`config.mk`:
```
export PLATFORM = asap7
export DESIGN_NAME = mult_div_unit
export DESIGN_NICKNAME = d
export VERILOG_FILES = /design/src/rtl/mult_div_unit.sv
export SDC_FILE = /design/constraint.sdc
export NUM_CORES = 1
export LEC_CHECK = 0
export BUFFER_PORTS_ARGS = -buffer_cell BUFx4_ASAP7_75t_R
export CORE_MARGIN = 1
export CORE_UTILIZATION = 55
export CORNER = TC
export DETAILED_ROUTE_END_ITERATION = 8
export GPL_TIMING_DRIVEN = 0
export PLACE_DENSITY = 0.75
export SYNTH_ARGS = -nofsm -noshare
export SYNTH_HDL_FRONTEND = slang
export SYNTH_SLANG_ARGS = --single-unit
export TNS_END_PERCENT = 5
```
`constraint.sdc`:
```
# times in ps, capacitances in fF
create_clock -name clock -period 630 [get_ports clock]
set_clock_uncertainty 20 [all_clocks]
set_input_delay 126 -clock clock [delete_from_list [all_inputs] [get_ports clock]]
set_output_delay 126 -clock clock [all_outputs]
set_load 5 [all_outputs]
```
`src/rtl/mult_div_unit.sv`:
```
// Iterative signed 32-bit multiply (shift-add) / divide (restoring), one bit per cycle on magnitudes.
// Results land 33 cycles after start (1 cycle on divide by zero); start is ignored while busy.
module mult_div_unit #(
    parameter int WIDTH = 32
) (
    input  logic             clock,
    input  logic             reset,
    input  logic             start,
    input  logic             op,
    input  logic [WIDTH-1:0] A,
    input  logic [WIDTH-1:0] B,
    output logic             busy,
    output logic             done,
    output logic             div_by_zero,
    output logic [WIDTH-1:0] HI,
    output logic [WIDTH-1:0] LO
);
    localparam int CW = $clog2(WIDTH);
    localparam logic [WIDTH:0]     ONE_MAG = 1;
    localparam logic [WIDTH-1:0]   ONE_W   = 1;
    localparam logic [2*WIDTH-1:0] ONE_2W  = 1;
    localparam logic [CW-1:0]      ONE_CNT = 1;
    localparam logic [CW-1:0]      LAST    = CW'(WIDTH - 1);

    typedef enum logic [1:0] {IDLE, MULT, DIV, FINISH} state_t;

    state_t             state;
    logic [CW-1:0]      count;
    logic [WIDTH:0]     a_mag;
    logic [WIDTH:0]     b_mag;
    logic [WIDTH-1:0]   opr;
    logic [2*WIDTH-1:0] acc;
    logic               sign_a;
    logic               neg_res;
    logic               is_div;
    logic               dz;

    logic [WIDTH:0]     a_abs;
    logic [WIDTH:0]     b_abs;
    logic [WIDTH:0]     mul_sum;
    logic [WIDTH:0]     div_shift;
    logic [WIDTH+1:0]   div_diff;
    logic [WIDTH-1:0]   rem_next;
    logic [2*WIDTH-1:0] prod_fix;
    logic [WIDTH-1:0]   quo_fix;
    logic [WIDTH-1:0]   rem_fix;
    logic               unused_bits;

    // Magnitudes are WIDTH+1 bits so that |-2^(WIDTH-1)| is representable.
    always_comb begin
        a_abs = A[WIDTH-1] ? ({1'b0, ~A} + ONE_MAG) : {1'b0, A};
        b_abs = B[WIDTH-1] ? ({1'b0, ~B} + ONE_MAG) : {1'b0, B};

        mul_sum = {1'b0, acc[2*WIDTH-1:WIDTH]} + a_mag;

        div_shift = {acc[2*WIDTH-1:WIDTH], opr[WIDTH-1]};
        div_diff  = {1'b0, div_shift} - {1'b0, b_mag};
        rem_next  = div_diff[WIDTH+1] ? div_shift[WIDTH-1:0] : div_diff[WIDTH-1:0];

        prod_fix = neg_res ? (~acc + ONE_2W) : acc;
        quo_fix  = neg_res ? (~acc[WIDTH-1:0] + ONE_W) : acc[WIDTH-1:0];
        rem_fix  = sign_a ? (~acc[2*WIDTH-1:WIDTH] + ONE_W) : acc[2*WIDTH-1:WIDTH];

        // Remainder is always below the divisor, so these bits are zero when used.
        unused_bits = div_diff[WIDTH] ^ div_shift[WIDTH];
    end

    always_ff @(posedge clock or negedge reset) begin
        if (!reset) begin
            state       <= IDLE;
            count       <= '0;
            a_mag       <= '0;
            b_mag       <= '0;
            opr         <= '0;
            acc         <= '0;
            sign_a      <= 1'b0;
            neg_res     <= 1'b0;
            is_div      <= 1'b0;
            dz          <= 1'b0;
            busy        <= 1'b0;
            done        <= 1'b0;
            div_by_zero <= 1'b0;
            HI          <= '0;
            LO          <= '0;
        end else begin
            done        <= 1'b0;
            div_by_zero <= 1'b0;
            case (state)
                IDLE: begin
                    busy <= start;
                    if (start) begin
                        a_mag   <= a_abs;
                        b_mag   <= b_abs;
                        sign_a  <= A[WIDTH-1];
                        neg_res <= A[WIDTH-1] ^ B[WIDTH-1];
                        acc     <= '0;
                        count   <= '0;
                        is_div  <= op;
                        opr     <= op ? a_abs[WIDTH-1:0] : b_abs[WIDTH-1:0];
                        dz      <= op && (B == '0);
                        if (!op)
                            state <= MULT;
                        else if (B == '0)
                            state <= FINISH;
                        else
                            state <= DIV;
                    end
                end
                MULT: begin
                    if (opr[0])
                        acc <= {mul_sum, acc[WIDTH-1:1]};
                    else
                        acc <= {1'b0, acc[2*WIDTH-1:1]};
                    opr   <= {1'b0, opr[WIDTH-1:1]};
                    count <= count + ONE_CNT;
                    if (count == LAST)
                        state <= FINISH;
                end
                DIV: begin
                    // Quotient bits shift into the low half, partial remainder lives in the high half.
                    acc   <= {rem_next, acc[WIDTH-2:0], ~div_diff[WIDTH+1]};
                    opr   <= {opr[WIDTH-2:0], 1'b0};
                    count <= count + ONE_CNT;
                    if (count == LAST)
                        state <= FINISH;
                end
                FINISH: begin
                    done        <= 1'b1;
                    div_by_zero <= dz;
                    if (!dz) begin
                        if (is_div) begin
                            HI <= rem_fix;
                            LO <= quo_fix;
                        end else begin
                            HI <= prod_fix[2*WIDTH-1:WIDTH];
                            LO <= prod_fix[WIDTH-1:0];
                        end
                    end
                    state <= IDLE;
                end
                default: state <= IDLE;
            endcase
        end
    end
endmodule

```
==> metrics.md, run 1 <==
| Metric | Value |
|---|---|
| Result of the run | `complete, no violations` |
| Num ports | `135` |
| Die extent in y | `25.4 microns` |
| Setup crit start | `acc[33]` |
| Ratio of routed vias to standard cells | `8.43` |
| Detailed-placement wirelength estimate | `6720 microns` |
| Required time of the worst setup path | `688 ps` |
| Number of fillers in the final layout | `2904` |
| Number of iterations in the first detailed-routing pass | `4` |
| Final-report setup violation count | `0` |
| Type of origin of the critical path | `flop` |
| Core Region | `543 sq um` |
| Worst-case reg-to-reg path depth | `16` |
| Area of all placed cells without fillers | `339 sq um` |
| Number of routed nets with antenna violations | `0` |
| PortBufs | `134` |
| Worst-case hold slack | `26.8 ps` |
| Routability Congestion | `0.645` |
| Async set-reset flop share out of synthesis | `1.00` |
| Category of the critical setup timing path | `flop to flop` |
| Power consumption | `5.05 mW` |
| First-pass GRT wire length | `12300 microns` |
| Final wirelength | `8350 microns` |
| Worst min path class | `primary input to async pin` |
| Internal reg-to-reg setup slack | `19 ps` |
| Post-route non-filler standard cell count | `2877` |
| CTS Buf Count | `15` |
| 1st-iter DRT viols | `612` |
| Maximum number of pins on one net before global-route repair | `92` |
| Endpoints failing hold | `0` |
| Global route overflow | `0` |
| P per Cell Area | `14900 nW/um^2` |
| Number of max-capacitance violations reported | `0` |
| Area added between synthesis and finish | `11.9%` |
| Sequential share of the synthesized area | `0.298` |
| Rel. slew slack | `0.280` |
| Synth Cell Area | `302 sq um` |
| Fraction of final layout cells with drive strength greater than 1 | `0.456` |
| Worst slew pin tran | `230 ps` |
| Total track usage | `0.152` |
| Final worst-path cycle share | `0.969` |
| Average cell area after synthesis | `0.131 sq um` |
| Effective utilization at floorplan | `0.557` |
| RSZ-0062 raised after global routing | `false` |
| Number of DRC violations after detailed routing | `0` |
| FF-to-FF Start | `acc[33]` |
| Root buf cell | `BUFx8` |
| Detailed-route via count | `24.3k` |
| Register clock-pin slew on the reported worst setup and hold paths | `18 ps` |
| Nets@finish | `2768` |
| Warning count from the yosys run | `1` |
| Count of unique library cells instantiated by Yosys | `41` |
| TritonCTS clock tree | `built` |
| Ys flop type | `DFFASRHQNx1` |
| Sink count of the clock tree | `238` |
| Arrival time worst endpoint | `669 ps` |
| Largest fanout on the critical path | `8` |
| Worst Setup End Kind | `flop` |
| Quantity of gates resized following cts | `0` |
| Worst IR drop on VDD | `4090 uV` |
| Endpoint of the worst-slack reg-to-reg timing path | `acc[58]` |
| Routed length per placed instance | `2.90 microns` |
| Clk buf depth | `3` |
| Rows | `86` |
| Cts hold-fix bufs | `0` |
| Die span in x | `25.4 microns` |
| Number of inserted diodes | `0` |
| Placed inst area | `332 sq um` |
| Min Tclk post-route | `611 ps` |
| Leakage power | `246 nW` |
| Slew Limit Fails | `0` |
| Fmax achieved | `1640 MHz` |
| H-tree depth | `1` |
| Setup TNS | `0 ps` |
| Vias in the first global route | `21.4k` |
| Inst Count DP | `2852` |
| Post-CTS setup repair buffer count | `0` |
| Die outline area | `648 sq um` |
| Crit path capture | `acc[58]` |
| Clock latency of the later-clocked register in the worst-skew pair | `89 ps` |
| Number of flip-flops and latches in the synthesized netlist | `238` |
| Gate Count Post-Synth | `2307` |
[power breakdown]
group	switching (mW)	internal [mW]
sequential	0.216	0.765
clock	0.167	0.187
combinational	1.77	1.95
total	2.16	2.90
[area by class of cell]
type,count,area (sq um),area share
Buffer,160,11.7,0.0345
Clock buffer,21,5.51,0.0163
Clock inverter,4,0.612,0.00181
Inverter,186,8.14,0.0240
Multi-Input combinational cell,1722,192,0.568
Sequential cell,238,90.2,0.267
Tap cell,172,5.02,0.0148
Tie cell,238,10.4,0.0308
Timing Repair Buffer,136,14.6,0.0432
[kinds of logic (layout without fill, tap and decap cells)]
| family | count (synthesis) | count (layout) | synth area share |
|---|---|---|---|
| adder cells (fa/ha/maj) | 46 | 46 | 0.0207 |
| AND/OR/NAND/NOR | 653 | 653 | 0.194 |
| buffers and inverters | 346 | 507 | 0.0655 |
| other | 1 | 238 | 0.000145 |
| XOR/XNOR | 277 | 277 | 0.147 |
| flip-flops | 238 | 238 | 0.298 |
| AO/OA/AOI/OAI | 746 | 746 | 0.274 |
[sequential cells by signal, summed over array words and instances (netlist names), 2 cells and up]
register / count
HI: 32
LO: 32
a_mag: 32
acc: 64
b_mag: 32
count: 5
opr: 32
state: 2
[cell usage after synthesis, types with 10 or more instances]
cell	count	share of area
OR4x1	16	0.0054
XNOR2x2	216	0.11
OR3x1	69	0.020
OA22x2	10	0.0048
NAND2x1	93	0.027
AO21x1	225	0.065
AO22x1	20	0.0087
AOI21x1	86	0.033
BUFx2	160	0.039
DFFASRHQNx1	238	0.30
AND3x1	73	0.021
NOR2x1	41	0.012
OAI21x1	37	0.014
INVx1	186	0.027
AOI211x1	12	0.0069
AO221x1	48	0.023
MAJx2	43	0.019
AOI22x1	16	0.0077
AND2x2	236	0.068
AND4x1	37	0.012
OA211x2	60	0.023
OA21x2	193	0.065
XOR2x2	60	0.032
AO32x1	10	0.0039
OR2x2	69	0.020
[per-layer routing]
metal | vias up | part of all wire | routed length (microns) | track usage
M1 | 8497 | - | - | -
M2 | 13300 | 0.34 | 2850 | 0.360
M3 | 2203 | 0.48 | 3990 | 0.309
M4 | 228 | 0.15 | 1240 | 0.0419
M5 | 8 | 0.033 | 273 | 0.0308
M6 | 0 | 0.00036 | 3 | 0
M7 | - | 0 | 0 | 0
[worst min-delay path by stage]
| stage | from | end | slack [ps] | cells past startpoint |
|---|---|---|---|---|
| 2_1_floorplan | busy | busy | 35 | 1 |
| 3_3_place_gp | busy | busy | 37 | 1 |
| 3_5_place_dp | busy | busy | 38 | 1 |
| 4_1_cts | reset | count[3] | 27 | 1 |
| 5_1_grt | reset | LO[21] | 26 | 1 |
| 6_report | reset | LO[20] | 27 | 1 |
[worst max-delay path, cell delays in order (launching register included)]
cell	delay, ps
DFFASRHQNx1	56
BUFx2	34
INVx1	44
FAx1	44
INVx1	23
FAx1	30
MAJx2	39
MAJx2	33
OA221x2	42
OA21x2	34
OR3x1	30
AND2x2	22
OA21x2	26
XOR2x2	33
AND2x2	20
XNOR2x2	34
AO221x1	30
[through the flow]
| stage | setup WS (ps) | utilization |
|---|---|---|
| 6_report | 19.4 | 0.624 |
| 5_1_grt | 4.57 | 0.624 |
| 4_1_cts | 27.7 | 0.624 |
| 3_5_place_dp | -31.6 | 0.612 |
| 3_3_place_gp | -26.7 | 0.610 |
| 2_1_floorplan | 31.3 | - |
[cell usage in the layout, fill, tap and decap left out, types with 6 or more instances in the layout]
master / n
XNOR2x2: 216
OAI21x1: 37
OA21x2: 193
MAJx2: 43
AND2x2: 236
AOI211x1: 12
OR4x1: 16
AOI21x1: 86
AO222x2: 6
NAND2x1: 93
XOR2x2: 60
OR2x2: 69
AND5x1: 7
AO221x1: 48
NOR2x1: 41
AOI22x1: 16
DFFASRHQNx1: 238
AO32x1: 10
INVx1: 186
BUFx2: 160
OA222x2: 7
BUFx16f: 12
BUFx8: 7
AO22x1: 20
AND4x1: 37
TIEHIx1: 238
AO21x1: 225
OR5x1: 7
BUFx4: 133
OA211x2: 60
OA22x2: 10
AND3x1: 73
OR3x1: 69
(Power assumes the default switching activity.)
==> run 2, diff against run 1 <==
--- a/config.mk
+++ b/config.mk
@@ -5,13 +5,14 @@
 export SDC_FILE = /design/constraint.sdc
 export NUM_CORES = 1
 export LEC_CHECK = 0
+export ABC_AREA = 1
 export BUFFER_PORTS_ARGS = -buffer_cell BUFx4_ASAP7_75t_R
 export CORE_MARGIN = 1
 export CORE_UTILIZATION = 55
 export CORNER = TC
 export DETAILED_ROUTE_END_ITERATION = 8
 export GPL_TIMING_DRIVEN = 0
-export PLACE_DENSITY = 0.75
+export PLACE_DENSITY = 0.76
 export SYNTH_ARGS = -nofsm -noshare
 export SYNTH_HDL_FRONTEND = slang
 export SYNTH_SLANG_ARGS = --single-unit
==> run 2 against run 1 <==
- count of clock-buffer cells in the layout grew 2
- fmax grew 32%
- wire length is 6.9% higher
- final cell count is 12% higher
- final area grew 7.0%
- area after synthesis up 7.6%
- flip-flop and latch count stayed put
- hold slack got worse by 2.9 ps
- register-to-register slack better by 150 ps
- first-iteration DRC count decreased by 9.2%
==> metrics.md, run 2 <==
| Metric | Value |
|---|---|
| Detailed-route via count | `25.2k` |
| Die span in x | `26.3 microns` |
| Sequential share of the synthesized area | `0.277` |
| Register with the highest flop count | `acc` |
| Sink count of the clock tree | `238` |
| FF-to-FF Start | `a_mag[0]` |
| Number of fillers in the final layout | `3162` |
| RSZ-0062 raised after global routing | `false` |
| Area added between synthesis and finish | `11.3%` |
| Global route overflow | `0` |
| Top area cells in the synthesized netlist | `DFFASRHQNx1, AOI21x1, NOR2x1` |
| Final worst-path cycle share | `0.734` |
| Number of flip-flops and latches in the synthesized netlist | `238` |
| Number of routed nets with antenna violations | `0` |
| Setup TNS | `0 ps` |
| TritonCTS clock tree | `built` |
| Clock latency of the later-clocked register in the worst-skew pair | `90 ps` |
| Worst Setup End Kind | `flop` |
| M2 WL | `2880 microns` |
| Effective utilization at floorplan | `0.558` |
| Number of inserted diodes | `0` |
| Worst slew pin tran | `235 ps` |
| Vias in the first global route | `22.4k` |
| Cells along the critical path | `NOR2x1 > FAx1 > INVx1 > FAx1 > INVx1 > NAND2x1 > OAI21x1 > AOI21x1 > OAI21x1 > AO21x1 > XOR2x2 > OAI21x1 > NAND3x1` |
| Warning count from the yosys run | `1` |
| Num ports | `135` |
| Number of iterations in the first detailed-routing pass | `6` |
| Synth cell count leaders | `INVx1, NOR2x1, AOI21x1, AO21x1, DFFASRHQNx1` |
| Min Tclk post-route | `462 ps` |
| Number of max-capacitance violations reported | `0` |
| Fraction of final layout cells with drive strength greater than 1 | `0.246` |
| Category of the critical setup timing path | `flop to flop` |
| Die outline area | `693 sq um` |
| Area taken by flip-flops and latches | `90.2 sq um` |
| Commonest non-fill, non-tap cells in the layout | `INVx1, NOR2x1, AOI21x1` |
| Final wirelength | `8930 microns` |
| Delay of the slowest cell on the worst path | `77 ps` |
| Register clock-pin slew on the reported worst setup and hold paths | `17 ps` |
| Type of origin of the critical path | `flop` |
| Die extent in y | `26.3 microns` |
| Fmax achieved | `2160 MHz` |
| Core Region | `583 sq um` |
| Ys flop type | `DFFASRHQNx1` |
| Maximum number of pins on one net before global-route repair | `104` |
| Amount of wire on M4 after detailed routing | `1050 microns` |
| Ratio of routed vias to standard cells | `7.82` |
| Most common cell in the synthesized netlist | `INVx1` |
| Total track usage | `0.152` |
| Cell type with the highest aggregate area in the netlist | `DFFASRHQNx1` |
| First-pass GRT wire length | `13100 microns` |
| CP max-delay cell | `DFFASRHQNx1` |
| Most prevalent standard cell on the critical path | `OAI21x1` |
| Routed length on M3 | `4690 microns` |
| Most frequent standard cell in the layout excluding fill and tap cells | `INVx1` |
| Area used by multi-input combinational logic | `206 sq um` |
| Worst min path class | `primary input to async pin` |
| Gate Count Post-Synth | `2650` |
| Required time of the worst setup path | `673 ps` |
| Routability Congestion | `0.651` |
| Slew Limit Fails | `0` |
| Clk buf depth | `3` |
| CTS Buf Count | `16` |
| Quantity of gates resized following cts | `0` |
| Worst-case reg-to-reg path depth | `13` |
| Async set-reset flop share out of synthesis | `1.00` |
| Largest fanout on the critical path | `4` |
| 1st-iter DRT viols | `556` |
| Root buf cell | `BUFx8` |
| PortBufs | `133` |
| Routed length per placed instance | `2.77 microns` |
| Share of the synthesized area in the top cell type | `0.277` |
| Flip-flop count of the largest register, all copies and words added | `64` |
| Average cell area after synthesis | `0.123 sq um` |
| Utilization after layout | `0.621` |
| H-tree depth | `1` |
| Arrival time worst endpoint | `505 ps` |
| Number of DRC violations after detailed routing | `0` |
| Rel. slew slack | `0.266` |
| Nets@finish | `3111` |
| Result of the run | `complete, no violations` |
| Count of unique library cells instantiated by Yosys | `47` |
| Endpoints failing hold | `0` |
| Setup crit start | `a_mag[0]` |
| Detailed-placement wirelength estimate | `7420 microns` |
| Synth Cell Area | `325 sq um` |
| Post-CTS setup repair buffer count | `0` |
| Final-report setup violation count | `0` |
| Rows | `89` |
| Cts hold-fix bufs | `0` |
run 2: cell count changes in the layout (fill, tap and decap cells not counted), moves of 88 or more:
cell / previous run / this run
XOR2x2: 60 / 148
INVx1: 186 / 375
OAI21x1: 37 / 170
AND2x2: 236 / 135
XNOR2x2: 216 / 31
NOR2x1: 41 / 290
OA21x2: 193 / 64
AOI21x1: 86 / 251
run 2: final timing paths:
kind                       slack (ps)        to
min in group clock                 37    HI[16]
max in group asynchronous         335  count[2]
hold reg to reg                    37    HI[16]
setup / recovery                  168   acc[50]
hold / removal                     24    HI[24]
setup reg to reg                  168   acc[50]
run 2: critical path, delay by kind of cell (launching register included):
kind	cells	cell delay [ps]
AOI/OAI and AO/OA	5	128
DFF	1	77
and+or+nand+nor	3	66
adders and majority gates	2	64
buffers and inverters	2	44
xor gates and xnor gates	1	37
run 2: layout make-up:
class / instances / share of cell area
plain buffers: 132 / 0.0330
clock buffers: 23 / 0.0169
clock inverters: 4 / 0.00169
inverters: 392 / 0.0484
multi-input cells: 1887 / 0.568
flip-flops and latches: 238 / 0.249
well taps: 178 / 0.0143
tie cells: 238 / 0.0287
repair buffers: 135 / 0.0401
run 2: cells by family (layout without fill, tap and decap cells):
| group | after synthesis | count (layout) | share of synthesized area |
|---|---|---|---|
| other | 1 | 238 | 0.000134 |
| and+or+nand+nor | 848 | 848 | 0.248 |
| buffers and inverters | 524 | 686 | 0.0905 |
| AOI/OAI and AO/OA | 838 | 838 | 0.284 |
| DFF | 238 | 238 | 0.277 |
| adders and majority gates | 3 | 3 | 0.00188 |
| xor gates and xnor gates | 198 | 198 | 0.0985 |
run 2: per-layer routing:
layer	GRT usage	part of all wire
M5	0.0318	0.033
M3	0.340	0.53
M2	0.330	0.32
M6	0	0.0012
M7	0	0
M4	0.0334	0.12
run 2: through the flow:
| step | hold slack, ps | worst slack [ps] | area (sq um) | std cells |
|---|---|---|---|---|
| 3_3_place_gp | 37.1 | 152 | 354 | 3198 |
| 5_1_grt | 21.1 | 159 | 362 | 3227 |
| 6_report | 23.9 | 168 | 362 | 3227 |
| 2_1_floorplan | 34.8 | 218 | 336 | 2887 |
| 4_1_cts | 23.5 | 178 | 362 | 3227 |
| 3_5_place_dp | 37.1 | 149 | 355 | 3200 |
Power of run 2 is left out: the tool's default activity adds up to more than one toggle a clock period on the data nets, which glitch-free logic cannot reach.
==> run 3, diff against run 2 <==
==> constraint.sdc (replaced) <==
# times in ps, capacitances in fF
create_clock -name clock -period 435 [get_ports clock]
set_clock_uncertainty 20 [all_clocks]
set_input_delay 87 -clock clock [delete_from_list [all_inputs] [get_ports clock]]
set_output_delay 87 -clock clock [all_outputs]
set_load 5 [all_outputs]
==> run 3 against run 2 <==
- the run now ends with negative setup slack unresolved
- critical path depth is 4 higher
- count of clock-buffer cells in the layout stayed put
- via count is 0.23% higher
- non-clock buffer count is 11 higher
- hold slack worse by 7.9 ps
- utilization is 0.18 points higher
- register-to-register slack worse by 170 ps
- sequential share of layout area is 0.073 points lower
- first-iteration DRC count is 2.3% higher
- final area is 0.29% higher
==> metrics.md, run 3 (synthesis gave the netlist of run 2 again) <==
| Metric | Value |
|---|---|
| Required time of the worst setup path | `481 ps` |
| Endpoint of the worst-slack reg-to-reg timing path | `acc[62]` |
| Delay of the slowest cell on the worst path | `60 ps` |
| Ratio of routed vias to standard cells | `7.82` |
| Routability Congestion | `0.651` |
| Number of inserted diodes | `0` |
| Area used by multi-input combinational logic | `206 sq um` |
| H-tree depth | `1` |
| Worst slew pin tran | `226 ps` |
| Clock latency of the later-clocked register in the worst-skew pair | `90 ps` |
| Die span in x | `26.3 microns` |
| Number of max-capacitance violations reported | `0` |
| Number of stages on the worst hold path | `2` |
| Fmax achieved | `2280 MHz` |
| Type of origin of the critical path | `flop` |
| Core Region | `583 sq um` |
| Num ports | `135` |
| Worst path depth | `17` |
| Min Tclk post-route | `438 ps` |
| Minimum setup slack after placement | `-14.6 ps` |
| Setup crit start | `acc[33]` |
| Area taken by flip-flops and latches | `90.2 sq um` |
| Die outline area | `693 sq um` |
| 1st-iter DRT viols | `569` |
| Clk buf depth | `3` |
| Number of routed nets with antenna violations | `0` |
| RSZ-0062 raised after global routing | `true` |
| Number of iterations in the first detailed-routing pass | `4` |
| Maximum number of pins on one net before global-route repair | `104` |
| Result of the run | `finished with violations` |
| Endpoints failing hold | `0` |
| Internal reg-to-reg setup slack | `-3 ps` |
| Slew Limit Fails | `0` |
| Worst Setup End Kind | `flop` |
| Die extent in y | `26.3 microns` |
| Final worst-path cycle share | `1.01` |
| Arrival time worst endpoint | `484 ps` |
| First-pass GRT wire length | `13100 microns` |
| CP max-delay cell | `DFFASRHQNx1` |
| Cells along the critical path | `BUFx6f > INVx5 > FAx1 > INVx1 > FAx1 > INVx1 > NAND2x1 > OAI21x1 > AOI21x1 > BUFx3 > NOR2x1 > OAI21x1 > NAND2x1 > NOR2x1 > OAI21x1 > AOI21x1 > AOI21x1` |
| Most frequent standard cell in the layout excluding fill and tap cells | `INVx1` |
| Root buf cell | `BUFx8` |
| TritonCTS clock tree | `built` |
| Fraction of final layout cells with drive strength greater than 1 | `0.250` |
| Violated checks | `negative setup slack` |
| Register with the highest flop count | `acc` |
| Critical path buffers and inverters | `5` |
| Effective utilization at floorplan | `0.558` |
| Sink count of the clock tree | `238` |
| Final wirelength | `8950 microns` |
| Largest fanout on the critical path | `6` |
| Register clock-pin slew on the reported worst setup and hold paths | `16 ps` |
| Number of fillers in the final layout | `3161` |
| Routed length per placed instance | `2.77 microns` |
| FF-to-FF Start | `acc[33]` |
| Worst-case reg-to-reg path depth | `17` |
| Category of cells accounting for the largest share of critical-path delay | `compound AO/OA/AOI/OAI gates` |
| Category of the critical setup timing path | `flop to flop` |
| Flip-flop count of the largest register, all copies and words added | `64` |
| Nets@finish | `3122` |
| Rel. slew slack | `0.293` |
| Global route overflow | `0` |
| Detailed-placement wirelength estimate | `7420 microns` |
| Worst min path class | `primary input to flop` |
| Detailed-route via count | `25.3k` |
| Number of DRC violations after detailed routing | `0` |
| Area added between synthesis and finish | `11.6%` |
| Rows | `89` |
| PortBufs | `133` |
| Crit path capture | `acc[62]` |
| CTS Buf Count | `16` |
| Total track usage | `0.152` |
| Final-report setup violation count | `2` |
| Commonest non-fill, non-tap cells in the layout | `INVx1, NOR2x1, AOI21x1` |
| Setup ws final | `-2.82 ps` |
| Vias in the first global route | `22.4k` |
[run 3: metal layers]
| layer | GRT usage | up-vias | routed length, microns |
|---|---|---|---|
| M6 | 0 | 0 | 6 |
| M2 | 0.330 | 13900 | 2870 |
| M3 | 0.340 | 2060 | 4700 |
| M1 | - | 9198 | - |
| M7 | 0 | - | 0 |
| M4 | 0.0334 | 189 | 1090 |
| M5 | 0.0318 | 6 | 290 |
[run 3: cell type report]
cell class              count  area share
multi-input cells        1887       0.566
repair buffers            146      0.0426
plain buffers             132      0.0330
inverters                 392      0.0483
flip-flops and latches    238       0.248
clock buffers              23      0.0169
clock inverters             4     0.00169
well taps                 178      0.0143
tie cells                 238      0.0287
[run 3: worst min-delay path by stage]
stage | startpoint | slack, ps | endpoint
2_1_floorplan | HI[16] | 35 | HI[16]
3_3_place_gp | HI[16] | 37 | HI[16]
3_5_place_dp | HI[16] | 37 | HI[16]
4_1_cts | reset | 0.9 | HI[13]
5_1_grt | A[0] | 13 | a_mag[0]
6_report | A[0] | 16 | a_mag[0]
[run 3: repair_timing]
action | 4_1_cts | 5_1_grt
hold endpoints to repair | 41 | 1
pin swaps | 1 | 5
resized for setup | 1 | 4
hold buffers | 1 | 1
setup endpoints to repair | 2 | 14
setup buffers | 1 | 8
cloned | 0 | 0
[run 3: through the flow]
| stage | utilization | hold WS (ps) | instances | cell area [sq um] | TNS [ps] |
|---|---|---|---|---|---|
| 6_report | 0.623 | 16.0 | 3238 | 363 | -3.10 |
| 5_1_grt | 0.623 | 13.4 | 3238 | 363 | -27.5 |
| 4_1_cts | 0.622 | 0.905 | 3229 | 362 | -0.467 |
| 3_5_place_dp | 0.610 | 37.1 | 3200 | 355 | -22.2 |
| 3_3_place_gp | 0.608 | 37.1 | 3198 | 354 | -11.3 |
| 2_1_floorplan | - | 34.8 | 2887 | 336 | 0 |
Power of run 3 is left out for the same reason.
